**src/rtl/threshold_monitor.sv**
```systemverilog
// Debounced hysteresis alarm on a sample stream, with the high threshold held locally for bank readback.
// Optional alarm-entry counter enabled by defining ALARM_COUNT_EN.
module threshold_monitor #(
  parameter int unsigned HOLD_CNT = 4
) (
  input  logic        clk_i,
  input  logic        rst_n_i,
  input  logic [31:0] thr_i,
  input  logic        thr_wr_i,
  output logic [31:0] thr_rb_o,
  input  logic [15:0] sample_i,
  input  logic        sample_valid_i,
  output logic        alarm_o,
  output logic        alarm_rise_o,
  output logic        alarm_fall_o,
  output logic [1:0]  state_o,
  input  logic        alarm_cnt_clr_i,
  output logic [15:0] alarm_cnt_o
);

  localparam int unsigned CW = 8;
  localparam logic [CW-1:0] HOLD_W = CW'(HOLD_CNT);
  localparam logic          HOLD_ONE = (HOLD_CNT == 1);

  typedef enum logic [1:0] {
    NORMAL    = 2'd0,
    ARMING    = 2'd1,
    ALARM     = 2'd2,
    RELEASING = 2'd3
  } state_t;

  state_t        state_q, state_d;
  logic [CW-1:0] cnt_q, cnt_d;
  logic [15:0]   high_thr_q, high_thr_d;
  logic          alarm_q, alarm_d;
  logic          rise_q, fall_q;

  logic hi_hit, lo_hit, last_hit;

  assign hi_hit   = sample_i > high_thr_q;
  assign lo_hit   = sample_i < thr_i[15:0];
  assign last_hit = (cnt_q + CW'(1)) == HOLD_W;

  // Next-state: debounce counter restarts whenever a sample fails to qualify.
  always_comb begin
    state_d    = state_q;
    cnt_d      = cnt_q;
    high_thr_d = thr_wr_i ? thr_i[31:16] : high_thr_q;
    if (sample_valid_i) begin
      case (state_q)
        NORMAL: begin
          if (hi_hit) begin
            if (HOLD_ONE) begin
              state_d = ALARM;
              cnt_d   = '0;
            end else begin
              state_d = ARMING;
              cnt_d   = CW'(1);
            end
          end
        end
        ARMING: begin
          if (!hi_hit) begin
            state_d = NORMAL;
            cnt_d   = '0;
          end else if (last_hit) begin
            state_d = ALARM;
            cnt_d   = '0;
          end else begin
            cnt_d = cnt_q + CW'(1);
          end
        end
        ALARM: begin
          if (lo_hit) begin
            if (HOLD_ONE) begin
              state_d = NORMAL;
              cnt_d   = '0;
            end else begin
              state_d = RELEASING;
              cnt_d   = CW'(1);
            end
          end
        end
        RELEASING: begin
          if (!lo_hit) begin
            state_d = ALARM;
            cnt_d   = '0;
          end else if (last_hit) begin
            state_d = NORMAL;
            cnt_d   = '0;
          end else begin
            cnt_d = cnt_q + CW'(1);
          end
        end
        default: begin
          state_d = NORMAL;
          cnt_d   = '0;
        end
      endcase
    end
    alarm_d = (state_d == ALARM) || (state_d == RELEASING);
  end

  always_ff @(posedge clk_i or negedge rst_n_i) begin
    if (!rst_n_i) begin
      state_q    <= NORMAL;
      cnt_q      <= '0;
      high_thr_q <= 16'hFFFF;
      alarm_q    <= 1'b0;
      rise_q     <= 1'b0;
      fall_q     <= 1'b0;
    end else begin
      state_q    <= state_d;
      cnt_q      <= cnt_d;
      high_thr_q <= high_thr_d;
      alarm_q    <= alarm_d;
      rise_q     <= alarm_d & ~alarm_q;
      fall_q     <= ~alarm_d & alarm_q;
    end
  end

  assign thr_rb_o     = {high_thr_q, 16'h0000};
  assign alarm_o      = alarm_q;
  assign alarm_rise_o = rise_q;
  assign alarm_fall_o = fall_q;
  assign state_o      = state_q;

`ifdef ALARM_COUNT_EN
  logic [15:0] acnt_q;

  // Saturating entry counter; clear has priority over a coincident rise.
  always_ff @(posedge clk_i or negedge rst_n_i) begin
    if (!rst_n_i) begin
      acnt_q <= '0;
    end else if (alarm_cnt_clr_i) begin
      acnt_q <= '0;
    end else if (rise_q && (acnt_q != 16'hFFFF)) begin
      acnt_q <= acnt_q + 16'd1;
    end
  end

  assign alarm_cnt_o = acnt_q;
`else
  logic unused_clr;
  assign unused_clr  = alarm_cnt_clr_i;
  assign alarm_cnt_o = 16'h0000;
`endif

endmodule

```
**config.mk**
```make
export PLATFORM = asap7
export DESIGN_NAME = threshold_monitor
export DESIGN_NICKNAME = d
export VERILOG_FILES = /design/src/rtl/threshold_monitor.sv
export SDC_FILE = /design/constraint.sdc
export NUM_CORES = 1
export LEC_CHECK = 0
export ABC_AREA = 1
export BUFFER_PORTS_ARGS = -buffer_cell BUFx2_ASAP7_75t_R
export CAP_MARGIN = 20
export CORE_MARGIN = 1.2
export CORE_UTILIZATION = 59
export CORNER = TC
export CTS_BUF_LIST = BUFx2_ASAP7_75t_R
export CTS_CLUSTER_SIZE = 30
export DETAILED_ROUTE_END_ITERATION = 8
export GPL_TIMING_DRIVEN = 0
export PLACE_DENSITY = 0.9
export SKIP_LAST_GASP = 1
export SLEW_MARGIN = 20
export SYNTH_ARGS = -nofsm -noshare
export SYNTH_HDL_FRONTEND = slang
export SYNTH_SLANG_ARGS = --single-unit
```
**constraint.sdc**
```tcl
# times in ps, capacitances in fF
create_clock -name clk_i -period 725 [get_ports clk_i]
set_input_delay 72.5 -clock clk_i [delete_from_list [all_inputs] [get_ports clk_i]]
set_output_delay 72.5 -clock clk_i [all_outputs]
set_load 5 [all_outputs]
```
==> results of run 1 <==
## cell families (layout without fill, tap and decap cells)
family          Yosys count  in the layout  synth area share, %
simple gates            125            125                 27.4
xor+xnor                 30             30                 10.8
buf+inv                 116            187                 14.7
other cells               2             60                0.196
flops                    28             28                 23.8
compound gates           92             92                 23.0
## registers in the layout (all words and copies together) (netlist names)
register      flops
state_o           1
cnt_q             8
alarm_o           1
alarm_rise_o      1
high_thr_q       16
alarm_fall_o      1
## where the power goes
| part | switching, W | internal (W) |
|---|---|---|
| Clock | 0.0000143 | 0.00000493 |
| Combinational | 0.0000657 | 0.0000385 |
| Sequential | 0.00000771 | 0.0000404 |
| Total | 0.0000878 | 0.0000839 |
## metal layers
| metal | GRT usage, % | vias up |
|---|---|---|
| M1 | - | 1367 |
| M2 | 16.6 | 1689 |
| M3 | 18.0 | 190 |
| M4 | 3.04 | 49 |
| M5 | 3.25 | 0 |
| M6 | 0 | 0 |
| M7 | 0 | - |
## how the worst max path moves through the flow
stage,from,to,slack (ps),cells after the start
2_1_floorplan,sample_i[15],cnt_q[0],404,12
3_3_place_gp,sample_i[10],cnt_q[0],382,12
3_5_place_dp,sample_i[13],cnt_q[0],376,12
4_1_cts,high_thr_q[11],cnt_q[0],382,11
5_1_grt,high_thr_q[11],cnt_q[0],365,11
6_report,high_thr_q[11],cnt_q[0],382,11
## per-stage QoR
step	utilization (%)	instances	hold slack, ps	instance area [µm²]
after floorplan	-	451	45.8	47.2
after global placement	74.5	580	81.7	53.9
after detailed placement	74.5	580	82.4	53.9
after CTS	74.9	584	25.6	54.2
after global routing	74.9	584	24.6	54.2
final	74.9	584	27.0	54.2
## final cells by class
type	instances	area, µm²
clock inverters	1	0.0729
multi-input cells	247	27.4
repair buffers	67	4.88
well taps	62	1.81
plain buffers	44	3.37
inverters	72	3.21
flip-flops and latches	28	10.6
tie cells	60	2.62
fillers	411	18.2
clock buffers	3	0.219
## cells in the mapped netlist, types with 2 or more instances
cell type	count
XOR2x2	10
NOR2x1	50
DFFASRHQNx1	28
AND2x2	4
AND4x1	3
BUFx6f	2
NAND2x2	3
NOR3x1	8
INVx1	68
AO21x1	16
XNOR2x1	2
OAI21x1	44
NAND2x1	50
XNOR2x2	18
AOI21x1	30
BUFx2	41
INVx2	4
NAND3x1	6
## worst reg2reg max path, delay by kind of cell (launching register included)
family / cells / stage delay [ps]
and+or+nand+nor: 4 / 94
AOI/OAI and AO/OA: 3 / 71
DFF: 1 / 90
xor gates and xnor gates: 1 / 34
buffers and inverters: 3 / 37
==> summary.md, run 1 <==
| Metric | Value |
|---|---|
| Outcome | finished, final reports clean |
| Post-Syn Area | 44.6 µm² |
| Hold depth | 2 |
| RR Startpoint | high_thr_q[11] |
| Tot Pwr | 0.000172 W |
| Post-cts gate resize count | 0 |
| First-pass GRT wire length | 1380 µm |
| Peak supply drop | 0.992 mV |
| Share of cells above drive strength 1 | 29.9% |
| Vias | 3,295 |
| Worst path cell trace | XNOR2x1 > NOR2x1 > INVx1 > NOR2x1 > NAND2x2 > INVx2 > AOI21x1 > OAI21x1 > NAND2x2 > INVx2 > AOI21x1 |
| Cts bufs inserted | 3 |
| WP data required | 761 ps |
| Slew Limit Headroom | 52.4% |
| Final period utilization | 47.3% |
| Crit-path max FO | 8 |
| Sequential fraction of the synthesis area | 23.8% |
| Slowest cell on the critical path | DFFASRHQNx1 |
| Total wire length | 839 µm |
| CTS tree | done |
| Die area | 123 µm² |
| Total core area | 72.3 µm² |
| CTS H-tree depth | 1 |
| Most frequent cells in the layout | BUFx2 (111), INVx1 (68), NOR2x1 (50), NAND2x1 (50), OAI21x1 (44) |
| # IOs | 106 |
| Reg2reg path depth | 11 |
| Most used DFF post-synth | DFFASRHQNx1 |
| Horiz. Die Dim | 11.1 µm |
| Yosys top cell area share | 23.8% |
| M4 WL | 107 µm |
| M3 WL post-DR | 413 µm |
| Diode count | 0 |
| Largest net degree at the start of global routing | 29 |
| Worst hold path type | primary input to flop |
| Clk Latency, worst-skew pair | 53 ps |
| Vias in the first global route | 3,318 |
| Warnings, synthesis | 1 |
| CP startpoint kind | flop |
| Clk root buf | BUFx2 |
| CP arrival | 379 ps |
| Worst-margin pin slew | 152 ps |
| Pre-CTS WS | 376 ps |
| Hold Vio Cnt, Final | 0 |
| M2 WL | 273 µm |
| Cell taking the most area after synthesis | DFFASRHQNx1 |
| Hold_buf cts | 0 |
| Placer congestion estimate | 0.546 |
| Tmin final | 343 ps |
| Worst setup margin | 382 ps |
| LEAKAGE | 37.2 nW |
| DR DRC count | 0 |
| Post-DR wirelength/cell | 1.44 µm |
| RSZ-0062 raised after global routing | false |
| Final setup fails | 0 |
| Starting Density | 61.7% |
| Die height | 11.1 µm |
| Area grow syn2layout | 21.3% |
| Final #Nets | 576 |
| Antenna Nets Post-Route | 0 |
| TNS Setup | 0 ps |
| Vias per inst | 5.64 |
| Uppermost routed layer | M5 |
| Cells after Synth | 393 |
| IO Port Bufs | 67 |
| Asr flop ratio synth | 100% |
| WHS Endpoint | high_thr_q[8] |
| Router iterations before antenna repair | 4 |
| Critical Path End Type | flop |
| Hold_sp | thr_i[24] |
| Setup Skew | 3.97 ps |
| GR Util All Layers | 8.43% |
| CTS sink cnt | 28 |
| Total congestion overflow | 0 |
| Max-Cap Viols | 0 |
| #FFs+latches synth | 28 |
| Post-CTS Setup Repair Bufs | 0 |
| Commonest non-fill, non-tap cell in the layout | BUFx2 |
| R2r setup slk | 382 ps |
| RR Endpoint | cnt_q[0] |
| Max frequency | 2920 MHz |
| Detail Placement HPWL | 752 µm |
| DRT iter0 DRCs | 71 |
| Netlist cell types | 24 |
| Top post-synthesis cells by area | DFFASRHQNx1 (24%), OAI21x1 (11%), NAND2x1 (9.8%), NOR2x1 (9.8%), AOI21x1 (7.8%) |
| Clock tree buffer depth | 2 |
| Row cnt | 31 |
| Syn Area/Cell | 0.114 µm² |
| Pwr/cell area | 3170 nW/µm² |
| Pins over their slew limit | 0 |
| Clock slew at reported path FFs | 51 ps |
| WP buf/inv | 3 |
| Crit-path leading delay family | simple AND/OR/NAND/NOR gates |
| Crit Path Class | flop to flop |
| CP max stage delay | 90 ps |
No activity file was read; power rests on OpenSTA's default activity.
==> run 2: changes to the inputs <==
--- a/config.mk
+++ b/config.mk
@@ -9,13 +9,13 @@
 export BUFFER_PORTS_ARGS = -buffer_cell BUFx2_ASAP7_75t_R
 export CAP_MARGIN = 20
 export CORE_MARGIN = 1.2
-export CORE_UTILIZATION = 59
+export CORE_UTILIZATION = 55
 export CORNER = TC
 export CTS_BUF_LIST = BUFx2_ASAP7_75t_R
 export CTS_CLUSTER_SIZE = 30
 export DETAILED_ROUTE_END_ITERATION = 8
 export GPL_TIMING_DRIVEN = 0
-export PLACE_DENSITY = 0.9
+export PLACE_DENSITY = 0.85
 export SKIP_LAST_GASP = 1
 export SLEW_MARGIN = 20
 export SYNTH_ARGS = -nofsm -noshare
==> constraint.sdc (replaced) <==
# times in ps, capacitances in fF
create_clock -name clk_i -period 330 [get_ports clk_i]
set_input_delay 33 -clock clk_i [delete_from_list [all_inputs] [get_ports clk_i]]
set_output_delay 33 -clock clk_i [all_outputs]
set_load 5 [all_outputs]
==> summary.md, run 2 (synthesis gave the netlist of run 1 again) <==
| Metric | Value |
|---|---|
| IO Port Bufs | 67 (unchanged) |
| M3 WL post-DR | 431 µm (+4.4%) |
| M2 WL | 312 µm (+14%) |
| Crit-path max FO | 8 (unchanged) |
| Antenna Nets Post-Route | 0 (unchanged) |
| Clk root buf | BUFx2 |
| CP startpoint kind | flop |
| Area grow syn2layout | 26.9% |
| Router iterations before antenna repair | 2 (-2) |
| Largest net degree at the start of global routing | 29 (unchanged) |
| Final period utilization | 96.5% (+49 points) |
| Worst path cell trace | XNOR2x1 > NOR2x2 > NAND2x2 > INVx2 > NAND2x2 > INVx2 > AOI21x1 > OAI21x1 > NAND2x2 > INVx2 > AOI21x1 |
| Vias in the first global route | 3,403 (+2.6%) |
| Diode count | 0 (unchanged) |
| Starting Density | 57.6% (-4.1 points) |
| WP buf/inv | 3 (unchanged) |
| Commonest non-fill, non-tap cell in the layout | BUFx2 |
| CTS H-tree depth | 1 (unchanged) |
| Pins over their slew limit | 0 (unchanged) |
| Largest regs | high_thr_q x16, cnt_q x8 |
| Worst hold path type | primary input to flop |
| CTS sink cnt | 28 (unchanged) |
| Setup Skew | 6.66 ps (+2.68 ps) |
| CP max stage delay | 75 ps (-15 ps) |
| Clock slew at reported path FFs | 52 ps (+2 ps) |
| Vias | 3,427 (+4.0%) |
| Outcome | finished, final reports clean |
| WP data required | 368 ps (-394 ps) |
| CP arrival | 356 ps (-23 ps) |
| Fillcell total | 442 (+7.5%) |
| Total congestion overflow | 0 (unchanged) |
| Crit-path leading delay family | simple AND/OR/NAND/NOR gates |
| M4 WL | 89 µm (-17%) |
| LEAKAGE | 39.9 nW (+7.1%) |
| Clock tree buffer depth | 2 (unchanged) |
| Placer congestion estimate | 0.528 (-3.2%) |
| Peak supply drop | 2.32 mV (+130%) |
| Total core area | 77.4 µm² (+7.1%) |
| Horiz. Die Dim | 11.4 µm (+2.8%) |
| Max frequency | 3140 MHz (+7.7%) |
| Largest reg by FF count | high_thr_q |
| Vias per inst | 5.55 (-1.6%) |
| Tmin final | 318 ps (-24.6 ps) |
| Tot Pwr | 0.000389 W (+130%) |
| RSZ-0062 raised after global routing | false |
| Die height | 11.4 µm (+2.8%) |
| TNS Setup | 0 ps (unchanged) |
| Max-Cap Viols | 0 (unchanged) |
| Pwr/cell area | 6870 nW/µm² (+120%) |
| Row cnt | 32 (+3.2%) |
| GR Util All Layers | 8.33% (-0.10 points) |
| Largest register FFs | 16 (unchanged) |
| Critical Path End Type | flop |
| Total wire length | 881 µm (+5.0%) |
| Final #Nets | 607 (+5.4%) |
| Worst hold slack | 4.12 ps (-22.9 ps) |
| Final setup fails | 0 (unchanged) |
| # IOs | 106 (unchanged) |
| Share of cells above drive strength 1 | 33.8% (+3.9 points) |
| First-pass GRT wire length | 1480 µm (+7.2%) |
| Post-DR wirelength/cell | 1.43 µm (-0.61%) |
| Crit Path Class | flop to flop |
| Slew Limit Headroom | 52.8% (+0.32 points) |
| Worst-margin pin slew | 151 ps (-1.01 ps) |
| Detail Placement HPWL | 736 µm (-2.2%) |
| CTS tree | done |
| Slowest cell on the critical path | DFFASRHQNx1 |
| Most frequent cells in the layout | BUFx2 (130), INVx1 (68), NOR2x1 (50), NAND2x1 (50), OAI21x1 (44) |
| Cts bufs inserted | 3 (unchanged) |
| Clk Latency, worst-skew pair | 55 ps (+2 ps) |
| Hold Vio Cnt, Final | 0 (unchanged) |
| Die area | 130 µm² (+5.7%) |
| DR DRC count | 0 (unchanged) |
| DRT iter0 DRCs | 45 (-37%) |
run 2: power by group:
| part | total, W | switching, W | leakage, nW | internal, W |
|---|---|---|---|---|
| combinational | 0.000243 | 0.000149 | 35.0 | 0.0000931 |
| clock | 0.0000434 | 0.0000326 | 0.281 | 0.0000109 |
| sequential | 0.000103 | 0.0000144 | 4.61 | 0.0000887 |
| total | 0.000389 | 0.000196 | 39.9 | 0.000193 |
run 2: tightest hold or removal path: cells and delay by family:
kind | cells | cell delay [ps]
buf+inv | 1 | 19
compound gates | 1 | 18
simple gates | 1 | 12
run 2: cell type report:
cell class | count | area [µm²] | area share (%)
multi-input combinational | 247 | 27.4 | 48.3
sequential | 28 | 10.6 | 18.7
timing repair buffer | 98 | 7.32 | 12.9
buffer | 44 | 3.37 | 5.95
inverter | 72 | 3.21 | 5.66
tie | 60 | 2.62 | 4.63
tap | 64 | 1.87 | 3.29
clock buffer | 3 | 0.219 | 0.386
clock inverter | 1 | 0.0729 | 0.129
run 2: metal layers:
layer  track usage (%)  part of all wire, %  up-vias
M7                   0                    0        -
M6                   0                    0        0
M4                2.93                   10       48
M2                17.5                   35     1762
M5                3.21                  5.4        0
M3                16.9                   49      187
M1                   -                    -     1430
run 2: path summary, 6_finish.rpt:
check	startpoint	to	slack (ps)	cells after the start
max in group asynchronous	rst_n_i	high_thr_q[15]	245	2
worst max-delay path	high_thr_q[15]	cnt_q[0]	12	11
min in group asynchronous	rst_n_i	alarm_fall_o	9	2
worst min register to register	alarm_o	alarm_o	80	2
worst max register to register	high_thr_q[15]	cnt_q[0]	12	11
worst min-delay path	thr_wr_i	high_thr_q[1]	4	3
run 2: repair_timing:
| item | 4_1_cts | 5_1_grt |
|---|---|---|
| setup endpoints to repair | 8 | 4 |
| pin swaps | 0 | 2 |
| hold endpoints to repair | 30 | 0 |
| cloned | 0 | 0 |
| setup buffers | 7 | 5 |
| resized for setup | 0 | 0 |
| hold buffers | 19 | 0 |
run 2: through the flow:
step / instance area, µm² / worst slack, ps / cells / utilization (%)
detailed placement: 53.9 / -10.7 / 582 / 69.6
CTS: 56.2 / 2.57 / 612 / 72.6
global placement: 53.9 / -4.42 / 582 / 69.6
finish: 56.6 / 11.7 / 617 / 73.1
floorplan: 47.2 / 13.3 / 451 / -
global route: 56.6 / 1.09 / 617 / 73.1
==> run 3: changes to the inputs <==
--- a/config.mk
+++ b/config.mk
@@ -6,16 +6,16 @@
 export NUM_CORES = 1
 export LEC_CHECK = 0
 export ABC_AREA = 1
-export BUFFER_PORTS_ARGS = -buffer_cell BUFx2_ASAP7_75t_R
 export CAP_MARGIN = 20
 export CORE_MARGIN = 1.2
-export CORE_UTILIZATION = 55
+export CORE_UTILIZATION = 60
 export CORNER = TC
 export CTS_BUF_LIST = BUFx2_ASAP7_75t_R
 export CTS_CLUSTER_SIZE = 30
 export DETAILED_ROUTE_END_ITERATION = 8
+export DONT_BUFFER_PORTS = 1
 export GPL_TIMING_DRIVEN = 0
-export PLACE_DENSITY = 0.85
+export PLACE_DENSITY = 0.78
 export SKIP_LAST_GASP = 1
 export SLEW_MARGIN = 20
 export SYNTH_ARGS = -nofsm -noshare
==> summary.md, run 3 (synthesis gave the netlist of run 1 again) <==
| Metric | Value |
|---|---|
| LEAKAGE | 36.5 nW (-8.4%) |
| Critical Path End Type | flop |
| Peak supply drop | 2.30 mV (-0.66%) |
| Starting Density | 62.5% (+4.9 points) |
| Outcome | finished, final reports clean |
| Clk Latency, worst-skew pair | 56 ps (about the same) |
| Area grow syn2layout | 19.1% |
| CP startpoint | high_thr_q[14] |
| Reg2reg path depth | 11 (unchanged) |
| CP arrival | 357 ps (about the same) |
| Worst hold slack | 2.25 ps (-1.87 ps) |
| Setup Skew | 7.33 ps (+0.678 ps) |
| Post-DR wirelength/cell | 1.45 µm (+1.7%) |
| Multi-input logic area | 27.4 µm² (unchanged) |
| Largest reg by FF count | high_thr_q |
| WP data required | 367 ps (about the same) |
| Total congestion overflow | 0 (unchanged) |
| Net Sw Power | 0.000188 W (-4.2%) |
| RR Endpoint | cnt_q[7] |
| CTS tree | done |
| Pwr/cell area | 6950 nW/µm² (+1.2%) |
| Max-Cap Viols | 0 (unchanged) |
| CTS H-tree depth | 1 (unchanged) |
| Placer congestion estimate | 0.539 (+2.0%) |
| Largest net degree at the start of global routing | 29 (unchanged) |
| Clk root buf | BUFx2 |
| Crit path to | cnt_q[7] |
| Register area | 10.6 µm² (unchanged) |
| Largest register FFs | 16 (unchanged) |
| CTS sink cnt | 28 (unchanged) |
| Comb pwr share | 60.1% (-2.2 points) |
| Tmin final | 321 ps (+2.39 ps) |
| Most frequent cells in the layout | BUFx2 (82), INVx1 (68), NOR2x1 (50), NAND2x1 (50), OAI21x1 (44) |
| Largest regs | high_thr_q x16, cnt_q x8 |
| GR Util All Layers | 8.30% (-0.029 points) |
| Commonest non-fill, non-tap cell in the layout | BUFx2 |
| Vias | 3,226 (-5.9%) |
| RSZ-0062 raised after global routing | true |
| Hold depth | 3 (unchanged) |
| Crit-path max FO | 7 (-1) |
| Worst hold path type | primary input to flop |
| Pint | 0.000182 W (-5.7%) |
| Horiz. Die Dim | 11.0 µm (-3.4%) |
| Final #Nets | 560 (-7.7%) |
| CP startpoint kind | flop |
| Sequential share of power | 28.0% (+1.5 points) |
| Vias per inst | 5.68 (+2.3%) |
| Cts bufs inserted | 3 (unchanged) |
| Total core area | 71.4 µm² (-7.8%) |
| Detail Placement HPWL | 692 µm (-6.0%) |
| Clock power share | 11.9% (+0.7 points) |
| Die area | 122 µm² (-6.6%) |
| Row cnt | 31 (-3.1%) |
| Max frequency | 3120 MHz (-0.75%) |
| Total wire length | 825 µm (-6.4%) |
| Router iterations before antenna repair | 4 (+2) |
| Share of cells above drive strength 1 | 27.7% (-6.1 points) |
| Worst-margin pin slew | 152 ps (+0.928 ps) |
| RR Startpoint | high_thr_q[14] |
| Die height | 11.0 µm (-3.4%) |
| Crit Path Class | flop to flop |
| R2r setup slk | 9 ps (-2 ps) |
| Clock slew at reported path FFs | 54 ps (+2 ps) |
| IO Port Bufs | 0 (-100%) |
| Antenna Nets Post-Route | 0 (unchanged) |
| DR DRC count | 0 (unchanged) |
| Slew Limit Headroom | 52.5% (-0.29 points) |
| Final setup fails | 0 (unchanged) |
| First-pass GRT wire length | 1350 µm (-9.0%) |
| Hold Vio Cnt, Final | 0 (unchanged) |
| Post-layout util | 74.5% (+1.3 points) |
| # IOs | 106 (unchanged) |
| Diode count | 0 (unchanged) |
| Sw Ratio | 50.9% (+0.39 points) |
| Fillcell total | 408 (-7.7%) |
| Vias in the first global route | 3,186 (-6.4%) |
| DRT iter0 DRCs | 46 (+2.2%) |
| Final period utilization | 97.2% (+0.73 points) |
| Clock tree buffer depth | 2 (unchanged) |
| Pins over their slew limit | 0 (unchanged) |
## run 3: changes by cell type in the layout (fill, tap and decap cells not counted)
cell	change
BUFx2	-48
BUFx3	+1
## run 3: metrics by stage
stage,cells,TNS (ps),area (µm²),power (W),setup WS [ps]
2_1_floorplan,451,0,47.2,0.000295,13.3
5_1_grt,568,-8.71,53.2,0.000385,-1.84
3_3_place_gp,513,-4.44,49.0,0.000307,-4.44
3_5_place_dp,513,-18.6,49.0,0.000309,-6.38
6_report,568,0,53.2,0.000370,9.26
4_1_cts,557,0,52.2,0.000365,2.69
## run 3: per-layer routing
layer / vias up / wire (µm) / track usage [%]
M6: 0 / 0 / 0
M7: - / 0 / 0
M5: 2 / 48 / 2.84
M2: 1630 / 283 / 17.3
M1: 1336 / - / -
M4: 58 / 103 / 3.59
M3: 200 / 390 / 16.8
## run 3: worst min path at each step
| stage | start | endpoint | slack [ps] |
|---|---|---|---|
| finish | thr_i[18] | high_thr_q[2] | 2 |
| global route | thr_i[16] | high_thr_q[0] | 0.9 |
| CTS | sample_valid_i | state_o[0] | 0.8 |
| detailed placement | rst_n_i | high_thr_q[1] | 9 |
| global placement | rst_n_i | high_thr_q[1] | 9 |
| floorplan | rst_n_i | high_thr_q[0] | 6 |
## run 3: power by group through the flow
stage / clock network, W / registers, W / logic [W]
after floorplan: 0 / 0.000107 / 0.000188
after global placement: 0 / 0.000108 / 0.000199
after detailed placement: 0 / 0.000109 / 0.000201
after CTS: 0.0000438 / 0.000105 / 0.000216
after global routing: 0.0000470 / 0.000105 / 0.000233
final: 0.0000441 / 0.000104 / 0.000222
## run 3: cell type report
cell class                      count  share of cell area (%)
Timing Repair Buffer               51                    7.35
Sequential cell                    28                    20.0
Multi-Input combinational cell    247                    51.4
Tap cell                           62                    3.40
Clock buffer                        3                   0.411
Clock inverter                      1                   0.137
Tie cell                           60                    4.94
Buffer                             44                    6.33
Inverter                           72                    6.03
## run 3: critical path, stage by stage, from the launching register on
cell,delay [ps]
DFFASRHQNx1,80
XNOR2x2,38
NOR2x2,14
NAND2x2,18
INVx2,11
NAND2x2,14
INVx2,9
AOI21x1,27
OAI21x1,29
INVx2,32
OAI21x1,17
OAI21x1,10
## run 3: timing repair
item                       4_1_cts  5_1_grt
hold endpoints to repair        50        1
setup endpoints to repair        8        8
setup buffers                    3       10
pin swaps                        0        1
hold buffers                    37        1
gates resized for setup          0        0
